## config.mk

```make
export PLATFORM = ihp-sg13g2
export DESIGN_NAME = wb_stage_flat
export DESIGN_NICKNAME = d
export VERILOG_FILES = /design/src/rtl/wb_pkg.sv /design/src/rtl/wb_if.sv /design/src/rtl/load_align.sv /design/src/rtl/wb_stage.sv /design/src/flat_wrapper.sv
export SDC_FILE = /design/constraint.sdc
export NUM_CORES = 1
export LEC_CHECK = 0
export BUFFER_PORTS_ARGS = -buffer_cell sg13g2_buf_2
export CORE_MARGIN = 35
export CORE_UTILIZATION = 56
export DETAILED_ROUTE_END_ITERATION = 10
export HOLD_SLACK_MARGIN = 0.02
export MAX_ROUTING_LAYER = Metal4
export PLACE_DENSITY = 0.95
export SLEW_MARGIN = 40
export SYNTH_ARGS = -nofsm -noshare
export SYNTH_HDL_FRONTEND = slang
export SYNTH_SLANG_ARGS = --single-unit
```

## constraint.sdc

```tcl
create_clock -name clk -period 2.15 [get_ports clk]
set_input_delay 0.1075 -clock clk [delete_from_list [all_inputs] [get_ports clk]]
set_output_delay 0.1075 -clock clk [all_outputs]
set_load 0.05 [all_outputs]
```

## src/rtl/wb_pkg.sv

```systemverilog
// Shared types and constants for the writeback stage: load encodings, FSM states, load request record.
package wb_pkg;

  localparam int unsigned XLEN  = 32;
  localparam int unsigned REG_W = 5;

  localparam logic [2:0] F3_LB  = 3'b000;
  localparam logic [2:0] F3_LH  = 3'b001;
  localparam logic [2:0] F3_LW  = 3'b010;
  localparam logic [2:0] F3_LBU = 3'b100;
  localparam logic [2:0] F3_LHU = 3'b101;

  typedef enum logic {
    IDLE      = 1'b0,
    WAIT_LOAD = 1'b1
  } wb_state_e;

  typedef struct packed {
    logic [REG_W-1:0] rd;
    logic [2:0]       funct3;
    logic [1:0]       addr_lo;
  } load_req_t;

endpackage

```

## src/rtl/wb_if.sv

```systemverilog
// Execute/data-memory/register-file signal bundle seen by the writeback stage.
interface wb_if;
  import wb_pkg::*;

  logic             ex_valid;
  logic             ex_ready;
  logic [REG_W-1:0] ex_rd;
  logic [XLEN-1:0]  ex_result;
  logic             ex_is_load;
  logic [2:0]       ex_funct3;
  logic [1:0]       ex_addr_lo;
  logic             mem_rvalid;
  logic [XLEN-1:0]  mem_rdata;
  logic [REG_W-1:0] rd;
  logic [XLEN-1:0]  write_data;
  logic             write_enable;
  logic             err;

  modport master (
    output ex_valid, ex_rd, ex_result, ex_is_load, ex_funct3, ex_addr_lo,
    output mem_rvalid, mem_rdata,
    input  ex_ready, rd, write_data, write_enable, err
  );

  modport slave (
    input  ex_valid, ex_rd, ex_result, ex_is_load, ex_funct3, ex_addr_lo,
    input  mem_rvalid, mem_rdata,
    output ex_ready, rd, write_data, write_enable, err
  );

endinterface

```

## src/rtl/load_align.sv

```systemverilog
// Selects and extends the addressed byte/half/word of a load; flags misaligned and unknown encodings.
module load_align
  import wb_pkg::*;
(
  input  logic [2:0]      funct3,
  input  logic [1:0]      addr_lo,
  input  logic [XLEN-1:0] word,
  output logic [XLEN-1:0] data,
  output logic            misalign,
  output logic            illegal
);

  logic [7:0]  b_sel;
  logic [15:0] h_sel;

  // Misaligned halves fall back to the half chosen by addr_lo[1]; odd encodings pass the word.
  always_comb begin
    b_sel    = word[{addr_lo, 3'b000} +: 8];
    h_sel    = word[{addr_lo[1], 4'b0000} +: 16];
    data     = word;
    misalign = 1'b0;
    illegal  = 1'b0;
    case (funct3)
      F3_LB:   data = {{24{b_sel[7]}}, b_sel};
      F3_LBU:  data = {24'h000000, b_sel};
      F3_LH: begin
        data     = {{16{h_sel[15]}}, h_sel};
        misalign = addr_lo[0];
      end
      F3_LHU: begin
        data     = {16'h0000, h_sel};
        misalign = addr_lo[0];
      end
      F3_LW:   misalign = |addr_lo;
      default: illegal = 1'b1;
    endcase
  end

endmodule

```

## src/rtl/wb_stage.sv

```systemverilog
// RV32E writeback stage: commits ALU results or waits for load data, drives the register-file write port.
module wb_stage
  import wb_pkg::*;
#(
  parameter int unsigned LOAD_TIMEOUT = 16
) (
  input  logic clk,
  input  logic rst,
  wb_if.slave  bus
);

  localparam int unsigned CNT_W = (LOAD_TIMEOUT > 2) ? $clog2(LOAD_TIMEOUT) : 1;
  // Counter is 0 in the first WAIT_LOAD cycle, so the last waiting cycle holds LOAD_TIMEOUT-2.
  localparam logic [CNT_W-1:0] CNT_LAST = CNT_W'(LOAD_TIMEOUT - 2);

  wb_state_e        state;
  load_req_t        req;
  logic [CNT_W-1:0] cnt;

  logic [XLEN-1:0]  align_data;
  logic             align_misalign;
  logic             align_illegal;

  logic             commit_c;
  logic [REG_W-1:0] commit_rd_c;
  logic [XLEN-1:0]  commit_data_c;
  logic             commit_err_c;

  load_align u_load_align (
    .funct3   (req.funct3),
    .addr_lo  (req.addr_lo),
    .word     (bus.mem_rdata),
    .data     (align_data),
    .misalign (align_misalign),
    .illegal  (align_illegal)
  );

  // Picks what (if anything) reaches the write port this cycle.
  always_comb begin
    commit_c      = 1'b0;
    commit_rd_c   = bus.ex_rd;
    commit_data_c = bus.ex_result;
    commit_err_c  = 1'b0;
    if (state == IDLE && bus.ex_valid && !bus.ex_is_load) begin
      commit_c = 1'b1;
    end else if (state == WAIT_LOAD && bus.mem_rvalid) begin
      commit_c      = 1'b1;
      commit_rd_c   = req.rd;
      commit_data_c = align_data;
      commit_err_c  = align_misalign | align_illegal;
    end
  end

  always_ff @(posedge clk or posedge rst) begin
    if (rst) begin
      state            <= IDLE;
      req              <= '0;
      cnt              <= '0;
      bus.ex_ready     <= 1'b1;
      bus.write_enable <= 1'b0;
      bus.rd           <= '0;
      bus.write_data   <= '0;
      bus.err          <= 1'b0;
    end else begin
      bus.write_enable <= 1'b0;

      case (state)
        IDLE: begin
          if (bus.mem_rvalid) bus.err <= 1'b1;
          if (bus.ex_valid && bus.ex_is_load) begin
            req          <= '{rd: bus.ex_rd, funct3: bus.ex_funct3, addr_lo: bus.ex_addr_lo};
            cnt          <= '0;
            state        <= WAIT_LOAD;
            bus.ex_ready <= 1'b0;
          end
        end
        WAIT_LOAD: begin
          if (bus.mem_rvalid) begin
            state        <= IDLE;
            bus.ex_ready <= 1'b1;
          end else if (cnt == CNT_LAST) begin
            bus.err      <= 1'b1;
            state        <= IDLE;
            bus.ex_ready <= 1'b1;
          end else begin
            cnt <= cnt + CNT_W'(1);
          end
        end
        default: begin
          state        <= IDLE;
          bus.ex_ready <= 1'b1;
        end
      endcase

      // x0 writes are silently dropped; indices above 15 do not exist in RV32E.
      if (commit_c) begin
        if (commit_err_c) bus.err <= 1'b1;
        if (commit_rd_c[REG_W-1]) begin
          bus.err <= 1'b1;
        end else if (commit_rd_c != '0) begin
          bus.write_enable <= 1'b1;
          bus.rd           <= commit_rd_c;
          bus.write_data   <= commit_data_c;
        end
      end
    end
  end

endmodule

```

## src/flat_wrapper.sv

```systemverilog
// flat-port wrapper written by rule: the top's interface ports become plain ports
module wb_stage_flat import wb_pkg::*;
#(
  parameter int unsigned LOAD_TIMEOUT = 16
)
  (clk, rst, bus_ex_valid, bus_ex_rd, bus_ex_result, bus_ex_is_load, bus_ex_funct3, bus_ex_addr_lo, bus_mem_rvalid, bus_mem_rdata, bus_ex_ready, bus_rd, bus_write_data, bus_write_enable, bus_err);
  wb_if bus_i ();
  input  logic clk;
  input  logic rst;
  input wire logic [$bits(bus_i.ex_valid)-1:0] bus_ex_valid;
  input wire logic [$bits(bus_i.ex_rd)-1:0] bus_ex_rd;
  input wire logic [$bits(bus_i.ex_result)-1:0] bus_ex_result;
  input wire logic [$bits(bus_i.ex_is_load)-1:0] bus_ex_is_load;
  input wire logic [$bits(bus_i.ex_funct3)-1:0] bus_ex_funct3;
  input wire logic [$bits(bus_i.ex_addr_lo)-1:0] bus_ex_addr_lo;
  input wire logic [$bits(bus_i.mem_rvalid)-1:0] bus_mem_rvalid;
  input wire logic [$bits(bus_i.mem_rdata)-1:0] bus_mem_rdata;
  output wire logic [$bits(bus_i.ex_ready)-1:0] bus_ex_ready;
  output wire logic [$bits(bus_i.rd)-1:0] bus_rd;
  output wire logic [$bits(bus_i.write_data)-1:0] bus_write_data;
  output wire logic [$bits(bus_i.write_enable)-1:0] bus_write_enable;
  output wire logic [$bits(bus_i.err)-1:0] bus_err;
  assign bus_i.ex_valid = bus_ex_valid;
  assign bus_i.ex_rd = bus_ex_rd;
  assign bus_i.ex_result = bus_ex_result;
  assign bus_i.ex_is_load = bus_ex_is_load;
  assign bus_i.ex_funct3 = bus_ex_funct3;
  assign bus_i.ex_addr_lo = bus_ex_addr_lo;
  assign bus_i.mem_rvalid = bus_mem_rvalid;
  assign bus_i.mem_rdata = bus_mem_rdata;
  assign bus_ex_ready = bus_i.ex_ready;
  assign bus_rd = bus_i.rd;
  assign bus_write_data = bus_i.write_data;
  assign bus_write_enable = bus_i.write_enable;
  assign bus_err = bus_i.err;
  wb_stage #(.LOAD_TIMEOUT(LOAD_TIMEOUT)) u_core (.clk(clk), .rst(rst), .bus(bus_i));
endmodule
```

**Word level (Yosys, flattened, before mapping)**

Index checks and enable logic that the tools add are counted.
W data, S select, Z words.

- Input bits: 79
- Register bits after elaboration: 54

- Shift operators: 2
- Reductions and logical operators: 14
- Equality and inequality tests: 9
- Bitwise operators: 3
- $add $sub $neg: 1
- Mux-type cells: 33

Operators by type and width:

| kind | number |
|---|---|
| $pmux W32 S4 | 1 |
| $mux W32 | 2 |
| $shiftx A32 B6 Y16 | 1 |
| $shiftx A32 B6 Y8 | 1 |
| $mux W1 | 20 |
| $mux W4 | 3 |
| $mux W5 | 2 |
| $pmux W1 S2 | 4 |
| $pmux W4 S2 | 1 |
| $eq A3 B3 Y1 const B | 2 |
| $ne A2 B2 Y1 const B | 3 |
| $reduce_and A3 Y1 | 2 |
| $reduce_bool A5 Y1 | 1 |
| $reduce_or A5 Y1 | 1 |
| $add A4 B1 Y4 const B | 1 |
| $eq A4 B4 Y1 const B | 1 |
| $logic_and A1 B1 Y1 | 4 |
| $reduce_and A2 Y1 | 2 |
| $reduce_or A2 Y1 | 2 |
| $eq A3 B1 Y1 const B | 1 |
| $eq A3 B2 Y1 const B | 1 |
| $logic_not A3 Y1 | 1 |
| $ne A3 B3 Y1 const B | 1 |
| $not A1 Y1 | 2 |
| 2 further kinds | 2 |

**Logic depth before layout (Yosys ltp)**

Gate-level depths: netlist (run 1).

- Depth in word-level cells: 9
- Depth in mapped cells: 8
- Gate-level depth less buffers: 6

**Modules after synthesis**

Synthesis (run 1) repeated with hierarchy kept, for this count alone.

- Cells, all modules: 337
- Area total of the unflattened synthesis: 6239.0 um^2

By module, submodules not included:

| module | sequential area each (um^2) | cells an instance | area an instance (um^2) | times used |
|---|---|---|---|---|
| wb_stage | 2645.4 | 195 | 4831.7 | 1 |
| load_align | 0.0 | 142 | 1407.4 | 1 |

**Least setup slack after synthesis (run 1)**

Ideal clock, no wire load.

- Path type: register -> register
- Start: register u_core.state
- End: register, netlist name u_core.bus.write_data[10]
- Library setup time: 125 ps
- Slack: 1157 ps
- Stages on the path, launching flop included: 9
- Data arrival time: 868 ps
- Clock period less this slack: 993 ps
- Cell sequence: dfrbpq_1 nand2_2 mux2_1 or2_1 buf_8 buf_8 buf_16 nand2_2 o21ai_1

- Word-level cells in the longest chain between the ends: 6

Ends and longest elaborated chain:

| what | line | RTL |
|---|---|---|
| start: declaration | wb_stage.sv:16 | `wb_state_e state;` |
| start signal: assignment | wb_stage.sv:56 | `state <= IDLE;` |
| start signal: assignment | wb_stage.sv:73 | `state <= WAIT_LOAD;` |
| start signal: assignment | wb_stage.sv:79 | `state <= IDLE;` |
| $not A1 Y1 (no line) | -- |  |
| $logic_and A1 B1 Y1 (2 in a row) | wb_stage.sv:44 | `if (state == IDLE && bus.ex_valid && !bus.ex_is_load) begin` |
| $mux W5 | wb_stage.sv:44 |  |
| $reduce_bool A5 Y1 or $not A1 Y1 (tied branches) | -- |  |
| $reduce_and A3 Y1 (no line) | -- |  |

Parallel ways exist; a longest one is shown, timed or not.
A chain may end at the register's enable or synchronous reset.

**Worst setup path after layout (run 1)**

- Start: register u_core.state
- End: register, netlist name u_core.bus.write_data[29]

- Word-level cells in the longest chain between the ends: 6

Ends and longest elaborated chain:

| what | line |
|---|---|
| $not A1 Y1 (no line) | -- |
| $logic_and A1 B1 Y1 (2 in a row) | wb_stage.sv:44 |
| $mux W5 | wb_stage.sv:44 |
| $reduce_bool A5 Y1 or $not A1 Y1 (tied branches) | -- |
| $reduce_and A3 Y1 (no line) | -- |

Parallel ways exist; a longest one is shown, timed or not.

==> out/metrics.yaml, run 1 <==
synth:
  avgSynthCellArea_um2: 16.7
  ys_ff_latch: 54
  synthCells: 346
  synth_area_um2: 5780
  synth_comb_area_leader: "compound AO/OA/AOI/OAI gates"
  synth_ff_type: "dfrbpq_1"
  synth.distinct_cells: 29
  yosysWarnings: 1
  synthSimpleGateAreaFrac_pct: 14.3
  syn_nets: 425
  synth-xor-area-share_pct: 0
  ys_seq_area_share_pct: 45.8
  synth-compound-area-share_pct: 26.0
  synthMuxAreaShare_pct: 4.43
global_routing:
  antenna_found_initial: 0
  grt_overflow_total: 0
  grt_max_degree: 9
  grt_use_metal2_pct: 18.4
  grt_use_total_pct: 9.85
  grt_util_metal3_pct: 10.8
  grt_pass1_vias: 3045
  use_metal4_pct: 0.122
  grt_first_pass_wirelength_mm: 22.6
  grt_busiest_layer: "Metal2"
drt:
  post_drt_wl_per_cell_um: 33.1
  vias: 3133
  metal4_length_um: 985
  drt_pre_antenna_iters: 5
  metal2_length_mm: 8.14
  drc_errors: 0
  ant_nets: 0
  dr_wl_metal3_mm: 6.98
  vias_per_cell: 6.45
  routed_wl_mm: 16.1
  drt_iter0_markers: 199
placement:
  dp_slack_ps: 472
  dpl.hpwl_mm: 13.8
  numPortBuffers: 117
  globalplace.congestion: 0.760
  dpl_cell_area_um2: 6670
worst_hold_path:
  hold_path.class: "primary input to flop"
  whs_path_depth: 2
  min_to: "u_core.req[0]$_DFFE_PP0P_"
  holdCritStartpoint: "bus_ex_addr_lo[0]"
sta:
  whs_ps: 59.2
  worst_slew_pin_slew_ps: 340
  max_freq_ghz: 0.583
  fin_setup_tns_ps: 0
  rsz0062_at_grt: "no"
  fin_crit_ps: 1710
  finalHoldViolCount: 0
  max_slew_margin_pct: 86.4
  drv_fanout: 0
  worst_slack_ps: 436
  period_share_pct: 79.7
  drv_slew: 0
  setup_viol: 0
  fin_skew_ps: 6.04
final_layout:
  utilization_pct: 68.9
  drive_gt1_share_pct: 32.5
  fillCellCount: 501
  final_nets: 565
  mostFrequentLayoutCells: "buf_2, o21ai_1, dfrbpq_1"
  diodes: 0
  final_common_cell: "buf_2"
  area_growth_pct: 18.6
  finalInstanceArea_um2: 6860
cts:
  clk_pin_slew_ps: 50
  cts_tree: "done"
  cts.path.max_buffers: 2
  cts_num_sinks: 54
  cts.htree.levels: 3
  cts-root-buf: "buf_4"
  ctsResizeCount: 0
  cts_buffers: 9
  worstSkewPairLatency_ps: 240
critical_path:
  max_stage_delay_ps: 290
  critPathCaptureType: "flop"
  timing.critical_path.from_type: "flop"
  cp_cell_sequence: "nand2_2, mux2_1, or2_1, buf_2, buf_1, buf_1, nand2_1, o21ai_1"
  crit_path_max_fanout: 8
  r2r_slack_ps: 440
  cp.required_ps: 2250
  reg2reg_from: "u_core.state$_DFF_PP0_"
  worst_r2r_endpoint: "u_core.bus.write_data[29]$_DFFE_PP0P_"
  reg2regPathDepth: 8
  crit_top_cell: "buf_1"
  critPathSlowestCell: "or2_1"
  worstPathArrival_ps: 1820
  worstSetupPathType: "flop to flop"
run:
  maxCapViolations: 0
power_and_ir_drop:
  p_leak_nw: 235
  p_per_area_nw_per_um2: 476
  ir_drop_uv: 4610
die:
  rows: 26
  die-area_um2: 29400
  io_pins: 119
  core-area_um2: 9950
  fp.dieW_um: 172
  nWellTaps: 0
  dieHeight_um: 172
  initial_core_util_pct: 58.1
run_status:
  outcome: "finished clean"
[sequential cells by signal, indices dropped and copies added, names as in the netlist]
name,flops
u_core.bus.ex_ready,1
u_core.bus.write_enable,1
u_core.state,1
u_core.req,10
u_core.cnt,4
u_core.bus.rd,4
u_core.bus.write_data,32
u_core.bus.err,1
[per-layer routing]
metal / vias to the layer above / share of wire, %
Metal3: 174 / 43
Metal2: 1408 / 51
Metal5: - / 0
Metal4: 0 / 6.1
Metal1: 1551 / -
[metrics by stage]
stage	instances	power (mW)
finish	486	3.26
detailed placement	472	2.91
floorplan	346	2.58
global route	486	3.40
global placement	472	2.87
CTS	485	3.28
[worst max path at each step]
| stage | startpoint | end | slack, ps |
|---|---|---|---|
| global placement | u_core.state$_DFF_PP0_ | u_core.bus.write_data[31]$_DFFE_PP0P_ | 570 |
| finish | u_core.state$_DFF_PP0_ | u_core.bus.write_data[29]$_DFFE_PP0P_ | 440 |
| CTS | u_core.state$_DFF_PP0_ | u_core.bus.write_data[29]$_DFFE_PP0P_ | 450 |
| global route | u_core.state$_DFF_PP0_ | u_core.bus.write_data[29]$_DFFE_PP0P_ | 290 |
| detailed placement | u_core.state$_DFF_PP0_ | u_core.bus.write_data[29]$_DFFE_PP0P_ | 470 |
| floorplan | rst | u_core.bus.err$_DFF_PP0_ | 890 |
[Yosys cell counts (all sizes together), types with 5 or more instances]
library cell  number  area (um^2)
a21o              14          178
a21oi             32          350
a221oi            16          232
a22oi              5         54.2
and2               9         81.6
buf               27          441
dfrbpq            54         2650
inv               13         99.8
mux2              12          218
nand2             48          392
nor2              13         98.0
nor2b             12          123
o21ai             76          689
[timing repair]
item / in CTS / in global routing
endpoints found under the setup margin: 0 / 0
endpoints found under the hold margin: 2 / 1
hold buffers: 2 / 1
setup buffers: 0 / 0
[cells by family (layout without fill, tap and decap cells)]
group | Yosys count | after routing
AO/OA/AOI/OAI | 143 | 143
other | 1 | 1
AND/OR/NAND/NOR | 95 | 95
multiplexers | 13 | 13
buffers and inverters | 40 | 180
flip-flops | 54 | 54
[power breakdown]
group          switching (mW)  internal [mW]
Sequential              0.112           1.70
Combinational           0.743          0.330
Clock                   0.214          0.157
Total                    1.07           2.19
[worst max-delay path, delay by kind of cell (launching register included)]
kind                   cells  cell delay [ps]
AOI/OAI and AO/OA          1               50
buffers and inverters      3              590
DFF                        1              260
muxes                      1              160
and+or+nand+nor            3              510
[final cells by class]
| class | instances | area, um^2 | share of cell area [%] |
|---|---|---|---|
| tie cells | 1 | 7.26 | 0.106 |
| flip-flops and latches | 54 | 2650 | 38.6 |
| multi-input cells | 251 | 2590 | 37.7 |
| clock buffers | 9 | 131 | 1.91 |
| inverters | 13 | 99.8 | 1.46 |
| clock inverters | 2 | 10.9 | 0.159 |
| repair buffers | 156 | 1380 | 20.1 |
No activity file was read; power rests on OpenSTA's default activity.
==> run 2, diff against run 1 <==
CORE_UTILIZATION = 52   (was 56)
PLACE_DENSITY = 0.89   (was 0.95)
clock period = 1.78 ns   (was 2.15 ns; I/O delays follow)
==> run 2 against run 1 <==
Largest cell class unchanged. First-iteration DRC count decreased by 3.5%. Non-clock buffer count increased by 6. Global-route usage decreased by 0.58 points. Wire length decreased by 0.44%. Via count decreased by 2.6%. Flip-flop and latch count unchanged. Combinational power increased by 21%.
==> out/metrics.yaml, run 2 (synthesis results as in run 1) <==
worst_hold_path:
  hold_path.class: "primary input to flop"  # unchanged
  holdCritStartpoint: "bus_ex_funct3[2]"  # was bus_ex_addr_lo[0]
  min_to: "u_core.req[4]$_DFFE_PP0P_"  # was u_core.req[0]$_DFFE_PP0P_
  whs_path_depth: 2  # unchanged
critical_path:
  critPathCaptureType: "flop"  # unchanged
  r2r_slack_ps: 280  # was 440 ps
  max_stage_delay_ps: 250  # was 290 ps
  crit_path_max_fanout: 8  # unchanged
  path_buf_inv: 3  # unchanged
  cp.required_ps: 1880  # was 2250 ps
  cp.depth: 8  # unchanged
  worstPathArrival_ps: 1600  # was 1820 ps
  timing.critical_path.from_type: "flop"  # unchanged
  cp_top_family: "buffers and inverters"  # unchanged
  reg2regPathDepth: 8  # unchanged
  reg2reg_from: "u_core.state$_DFF_PP0_"  # unchanged
  worstSetupPathType: "flop to flop"  # unchanged
  cp_cell_sequence: "nand2_2, mux2_1, or2_1, inv_16, buf_1, buf_1, o21ai_1, o21ai_1"  # was nand2_2, mux2_1, or2_1, buf_2, buf_1, buf_1, nand2_1, o21ai_1
  critPathSlowestCell: "dfrbpq_1"  # was or2_1
  worst_r2r_endpoint: "u_core.bus.write_data[22]$_DFFE_PP0P_"  # was u_core.bus.write_data[29]$_DFFE_PP0P_
drt:
  metal2_length_mm: 7.91  # was 8.14 mm
  vias: 3053  # was 3133
  ant_nets: 0  # unchanged
  drt_iter0_markers: 192  # was 199
  post_drt_wl_per_cell_um: 32.6  # was 33.1 um
  routed_wl_mm: 16.0  # was 16.1 mm
  drt_pre_antenna_iters: 4  # was 5
  vias_per_cell: 6.21  # was 6.45
  metal4_length_um: 616  # was 985 um
  drc_errors: 0  # unchanged
  dr_wl_metal3_mm: 7.50  # was 6.98 mm
placement:
  numPortBuffers: 117  # unchanged
  dpl.hpwl_mm: 13.7  # was 13.8 mm
  dp_slack_ps: 316  # was 472 ps
  globalplace.congestion: 0.736  # was 0.760
global_routing:
  grt_pass1_vias: 2958  # was 3045
  grt_overflow_total: 0  # unchanged
  antenna_found_initial: 0  # unchanged
  grt_use_total_pct: 9.27  # was 9.85%
  grt_max_degree: 9  # unchanged
  grt_first_pass_wirelength_mm: 22.7  # was 22.6 mm
cts:
  postCtsSetupBuffers: 0  # unchanged
  cts_num_sinks: 54  # unchanged
  cts.htree.levels: 3  # unchanged
  cts_hold_buf: 3  # was 2
  cts-root-buf: "buf_4"  # unchanged
  cts.path.max_buffers: 2  # unchanged
  worstSkewPairLatency_ps: 240  # about the same
  ctsResizeCount: 0  # unchanged
  cts_tree: "done"  # unchanged
  cts_buffers: 9  # unchanged
  clk_pin_slew_ps: 50  # about the same
sta:
  fin_setup_tns_ps: 0  # unchanged
  max_freq_ghz: 0.667  # was 0.583 GHz
  worst_slew_pin_slew_ps: 323  # was 340 ps
  fin_skew_ps: 14.3  # was 6.04 ps
  worst_slack_ps: 281  # was 436 ps
  finalHoldViolCount: 0  # unchanged
  drv_slew: 0  # unchanged
  setup_viol: 0  # unchanged
  drv_fanout: 0  # unchanged
  max_slew_margin_pct: 87.1  # was 86.4%
  fin_crit_ps: 1500  # was 1710 ps
  rsz0062_at_grt: "no"  # unchanged
  period_share_pct: 84.2  # was 79.7%
die:
  io_pins: 119  # unchanged
  nWellTaps: 0  # unchanged
  dieHeight_um: 175  # was 172 um
  rows: 27  # was 26
  core-area_um2: 10700  # was 9950 um^2
  die-area_um2: 30800  # was 29400 um^2
  initial_core_util_pct: 53.9  # was 58.1%
  fp.dieW_um: 175  # was 172 um
power_and_ir_drop:
  ir_drop_uv: 7480  # was 4610 uV
  p_per_area_nw_per_um2: 572  # was 476 nW/um^2
  p_leak_nw: 280  # was 235 nW
run:
  maxCapViolations: 0  # unchanged
final_layout:
  largest_register_ffs: 32  # unchanged
  utilization_pct: 64.4  # was 68.9%
  diodes: 0  # unchanged
  fillCellCount: 562  # was 501
  mostFrequentLayoutCells: "buf_2, o21ai_1, dfrbpq_1"  # unchanged
  top_register: "u_core.bus.write_data"  # unchanged
  drive_gt1_share_pct: 31.9  # was 32.5%
  final_nets: 571  # was 565
  top_regs: "u_core.bus.write_data (32), u_core.req (10)"  # unchanged
  area_growth_pct: 19.5  # was 18.6%
  final_common_cell: "buf_2"  # unchanged
run_status:
  outcome: "finished clean"  # unchanged
-- run 2: cell count changes in the layout (fill, tap and decap cells not counted), sizes merged --
cell,change
dlygate4sd3,+1
buf,+5
-- run 2: per-layer routing --
metal,GRT usage [%],share of wire [%]
Metal3,11.5,47
Metal2,15.5,49
Metal5,-,0
Metal4,0.227,3.8
-- run 2: per-stage QoR --
stage / hold slack [ps] / area [um^2] / cells / power [mW]
final: 42.3 / 6910 / 492 / 3.95
after global routing: 20.5 / 6910 / 492 / 4.12
after CTS: 30.0 / 6890 / 491 / 3.97
after detailed placement: 253 / 6700 / 477 / 3.51
after global placement: 251 / 6700 / 477 / 3.47
after floorplan: 185 / 5780 / 346 / 3.12
-- run 2: layout make-up --
class / instances / area (um^2) / area share (%)
Sequential cell: 54 / 2650 / 38.3
Multi-Input combinational cell: 251 / 2590 / 37.5
Timing Repair Buffer: 162 / 1430 / 20.6
Clock buffer: 9 / 131 / 1.89
Inverter: 13 / 99.8 / 1.44
Clock inverter: 2 / 10.9 / 0.158
Tie cell: 1 / 7.26 / 0.105
-- run 2: worst max-delay path by stage --
stage,startpoint,endpoint,slack [ps]
finish,u_core.state$_DFF_PP0_,u_core.bus.write_data[22]$_DFFE_PP0P_,280
global route,u_core.state$_DFF_PP0_,u_core.bus.write_data[22]$_DFFE_PP0P_,190
CTS,u_core.state$_DFF_PP0_,u_core.bus.write_data[22]$_DFFE_PP0P_,300
detailed placement,u_core.state$_DFF_PP0_,u_core.bus.write_data[22]$_DFFE_PP0P_,320
global placement,u_core.state$_DFF_PP0_,u_core.bus.write_data[7]$_DFFE_PP0P_,380
floorplan,rst,u_core.bus.err$_DFF_PP0_,540
-- run 2: report_power, final --
group          switching, mW  total [mW]  internal (mW)
Sequential             0.136        2.19           2.06
Clock                  0.271       0.461          0.190
Combinational          0.897        1.30          0.401
-- run 2: worst reg2reg max path, stage delays in order, from the launching register on --
cell      delay [ps]
dfrbpq_1         250
nand2_2          120
mux2_1           140
or2_1            240
inv_16            50
buf_1            180
buf_1            210
o21ai_1           80
o21ai_1          100
==> run 3, diff against run 2 <==
clock period = 1.5 ns   (was 1.78 ns; I/O delays follow)
==> run 3 against run 2 <==
Register-to-register slack worse by 150 ps. Highest routed layer unchanged. Total power grew 19%. Combinational power increased by 21%.
==> out/metrics.yaml, run 3 (synthesis results as in run 1) <==
sta:
  rsz0062_at_grt: "no"  # unchanged
  max_slew_margin_pct: 88.9  # was 87.1%
  finalHoldViolCount: 0  # unchanged
  drv_slew: 0  # unchanged
  fin_crit_ps: 1420
  drv_fanout: 0  # unchanged
  max_freq_ghz: 0.704
  worst_slew_pin_slew_ps: 277  # was 323 ps
  period_share_pct: 94.7
  fin_skew_ps: 14.2  # was 14.3 ps
  setup_viol: 0  # unchanged
  fin_setup_tns_ps: 0  # unchanged
final_layout:
  fillCellCount: 539  # was 562
  diodes: 0  # unchanged
  drive_gt1_share_pct: 32.7  # was 31.9%
  top_regs: "u_core.bus.write_data (32), u_core.req (10)"  # unchanged
  mostFrequentLayoutCells: "buf_2, o21ai_1, dfrbpq_1"  # unchanged
  final_nets: 578  # was 571
  largest_register_ffs: 32  # unchanged
  final_common_cell: "buf_2"  # unchanged
  top_register: "u_core.bus.write_data"  # unchanged
  area_growth_pct: 21.3  # was 19.5%
critical_path:
  cp.required_ps: 1600  # was 1880 ps
  worstPathArrival_ps: 1530  # was 1600 ps
  cp_cell_sequence: "dlygate4sd3_1, buf_2, nor4_1, mux2_1, or2_1, buf_2, buf_2, nand2_1, o21ai_1"  # was nand2_2, mux2_1, or2_1, inv_16, buf_1, buf_1, o21ai_1, o21ai_1
  critPathCaptureType: "flop"  # unchanged
  timing.critical_path.from_type: "primary input"  # was flop
  worstSetupPathType: "primary input to flop"  # was flop to flop
  cp_top_family: "buffers and inverters"  # unchanged
  path_buf_inv: 4  # was 3
  max_stage_delay_ps: 370  # was 250 ps
  crit_top_cell: "buf_2"
  critPathSlowestCell: "dlygate4sd3_1"  # was dfrbpq_1
  crit_path_max_fanout: 8  # unchanged
placement:
  numPortBuffers: 117  # unchanged
  dpl.hpwl_mm: 14.2  # was 13.7 mm
  globalplace.congestion: 0.726  # was 0.736
drt:
  drc_errors: 0  # unchanged
  vias: 3164  # was 3053
  routed_wl_mm: 16.7  # was 16.0 mm
  post_drt_wl_per_cell_um: 33.5  # was 32.6 um
  ant_nets: 0  # unchanged
  vias_per_cell: 6.34  # was 6.21
  drt_iter0_markers: 191  # was 192
  drt_pre_antenna_iters: 4  # unchanged
global_routing:
  grt_pass1_vias: 3184  # was 2958
  grt_overflow_total: 0  # unchanged
  grt_first_pass_wirelength_mm: 23.9  # was 22.7 mm
  antenna_found_initial: 0  # unchanged
  grt_max_degree: 9  # unchanged
  grt_use_total_pct: 9.75  # was 9.27%
run_status:
  outcome: "finished clean"  # unchanged
power_and_ir_drop:
  p_leak_nw: 281  # was 280 nW
  ir_drop_uv: 13400  # was 7480 uV
  p_sw_share_pct: 33.1  # was 33.0%
  combPwrFrac_pct: 33.3  # was 32.8%
  power.internal_mw: 3.16  # was 2.65 mW
  p_switching_mw: 1.56  # was 1.30 mW
  seq_power_share_pct: 55.3  # was 55.5%
  p_per_area_nw_per_um2: 673  # was 572 nW/um^2
  power.total_mw: 4.72  # was 3.95 mW
  pwr-share-clk_pct: 11.4  # was 11.7%
cts:
  cts_tree: "done"  # unchanged
  cts_num_sinks: 54  # unchanged
  cts_buffers: 9  # unchanged
  cts.htree.levels: 3  # unchanged
  cts-root-buf: "buf_4"  # unchanged
  worstSkewPairLatency_ps: 250  # was 240 ps
  clk_pin_slew_ps: 50  # about the same
  cts.path.max_buffers: 2  # unchanged
die:
  fp.dieW_um: 175  # unchanged
  nWellTaps: 0  # unchanged
  core-area_um2: 10700  # unchanged
  rows: 27  # unchanged
  dieHeight_um: 175  # unchanged
  initial_core_util_pct: 53.9  # unchanged
  die-area_um2: 30800  # unchanged
  io_pins: 119  # unchanged
worst_hold_path:
  hold_path.class: "primary input to flop"  # unchanged
run:
  maxCapViolations: 0  # unchanged
## run 3: changes by cell type in the layout (fill, tap and decap cells not counted), sizes merged
cell	before	now
dlygate4sd3	4	7
buf	167	171
## run 3: final timing paths
kind / startpoint / endpoint / slack, ps / cells after the start
max: bus_ex_rd[0] / u_core.bus.write_data[26]$_DFFE_PP0P_ / 80 / 9
min: bus_ex_rd[4] / u_core.req[9]$_DFFE_PP0P_ / 50 / 2
max reg2reg: u_core.state$_DFF_PP0_ / u_core.bus.write_data[26]$_DFFE_PP0P_ / 130 / 7
min reg2reg: u_core.bus.write_data[13]$_DFFE_PP0P_ / u_core.bus.write_data[13]$_DFFE_PP0P_ / 290 / 2
max in group asynchronous: rst / u_core.bus.write_enable$_DFF_PP0_ / 870 / 4
min in group asynchronous: rst / u_core.bus.write_data[5]$_DFFE_PP0P_ / 130 / 2
## run 3: final cells by class
class                   count  area [um^2]  share of cell area (%)
inverters                  13         99.8                    1.42
clock buffers               9          131                    1.86
multi-input cells         251         2590                    36.9
repair buffers            169         1530                    21.8
clock inverters             2         10.9                   0.155
tie cells                   1         7.26                   0.104
flip-flops and latches     54         2650                    37.7
## run 3: routing by layer
metal | track usage, % | wire length [um] | vias up
Metal3 | 11.8 | 7810 | 140
Metal2 | 16.6 | 8120 | 1449
Metal4 | 0.269 | 776 | 0
Metal1 | - | - | 1575
Metal5 | - | 0 | -
## run 3: power groups by stage
stage                     combinational, mW  clock [mW]  sequential [mW]
after floorplan                       0.598           0             3.10
after detailed placement               1.56           0             2.64
after global routing                   1.68       0.603             2.64
final                                  1.57       0.540             2.61
after CTS                              1.57       0.547             2.61
after global placement                 1.52           0             2.62
## run 3: repair_timing
action                    in CTS  in global routing
hold buffers                   5                  2
resized for setup              0                  0
hold endpoints to repair       5                  2
setup buffers                  0                  0
## run 3: through the flow
| step | std cells | hold slack [ps] | setup WS, ps | area [um^2] | utilization (%) |
|---|---|---|---|---|---|
| global route | 499 | 30.5 | 59.4 | 7010 | 65.3 |
| detailed placement | 481 | 240 | 179 | 6760 | 63.0 |
| finish | 499 | 55.0 | 79.0 | 7010 | 65.3 |
| floorplan | 346 | 171 | 271 | 5780 | - |
| CTS | 497 | 33.3 | 161 | 6980 | 65.0 |
| global placement | 481 | 237 | 238 | 6760 | 63.0 |
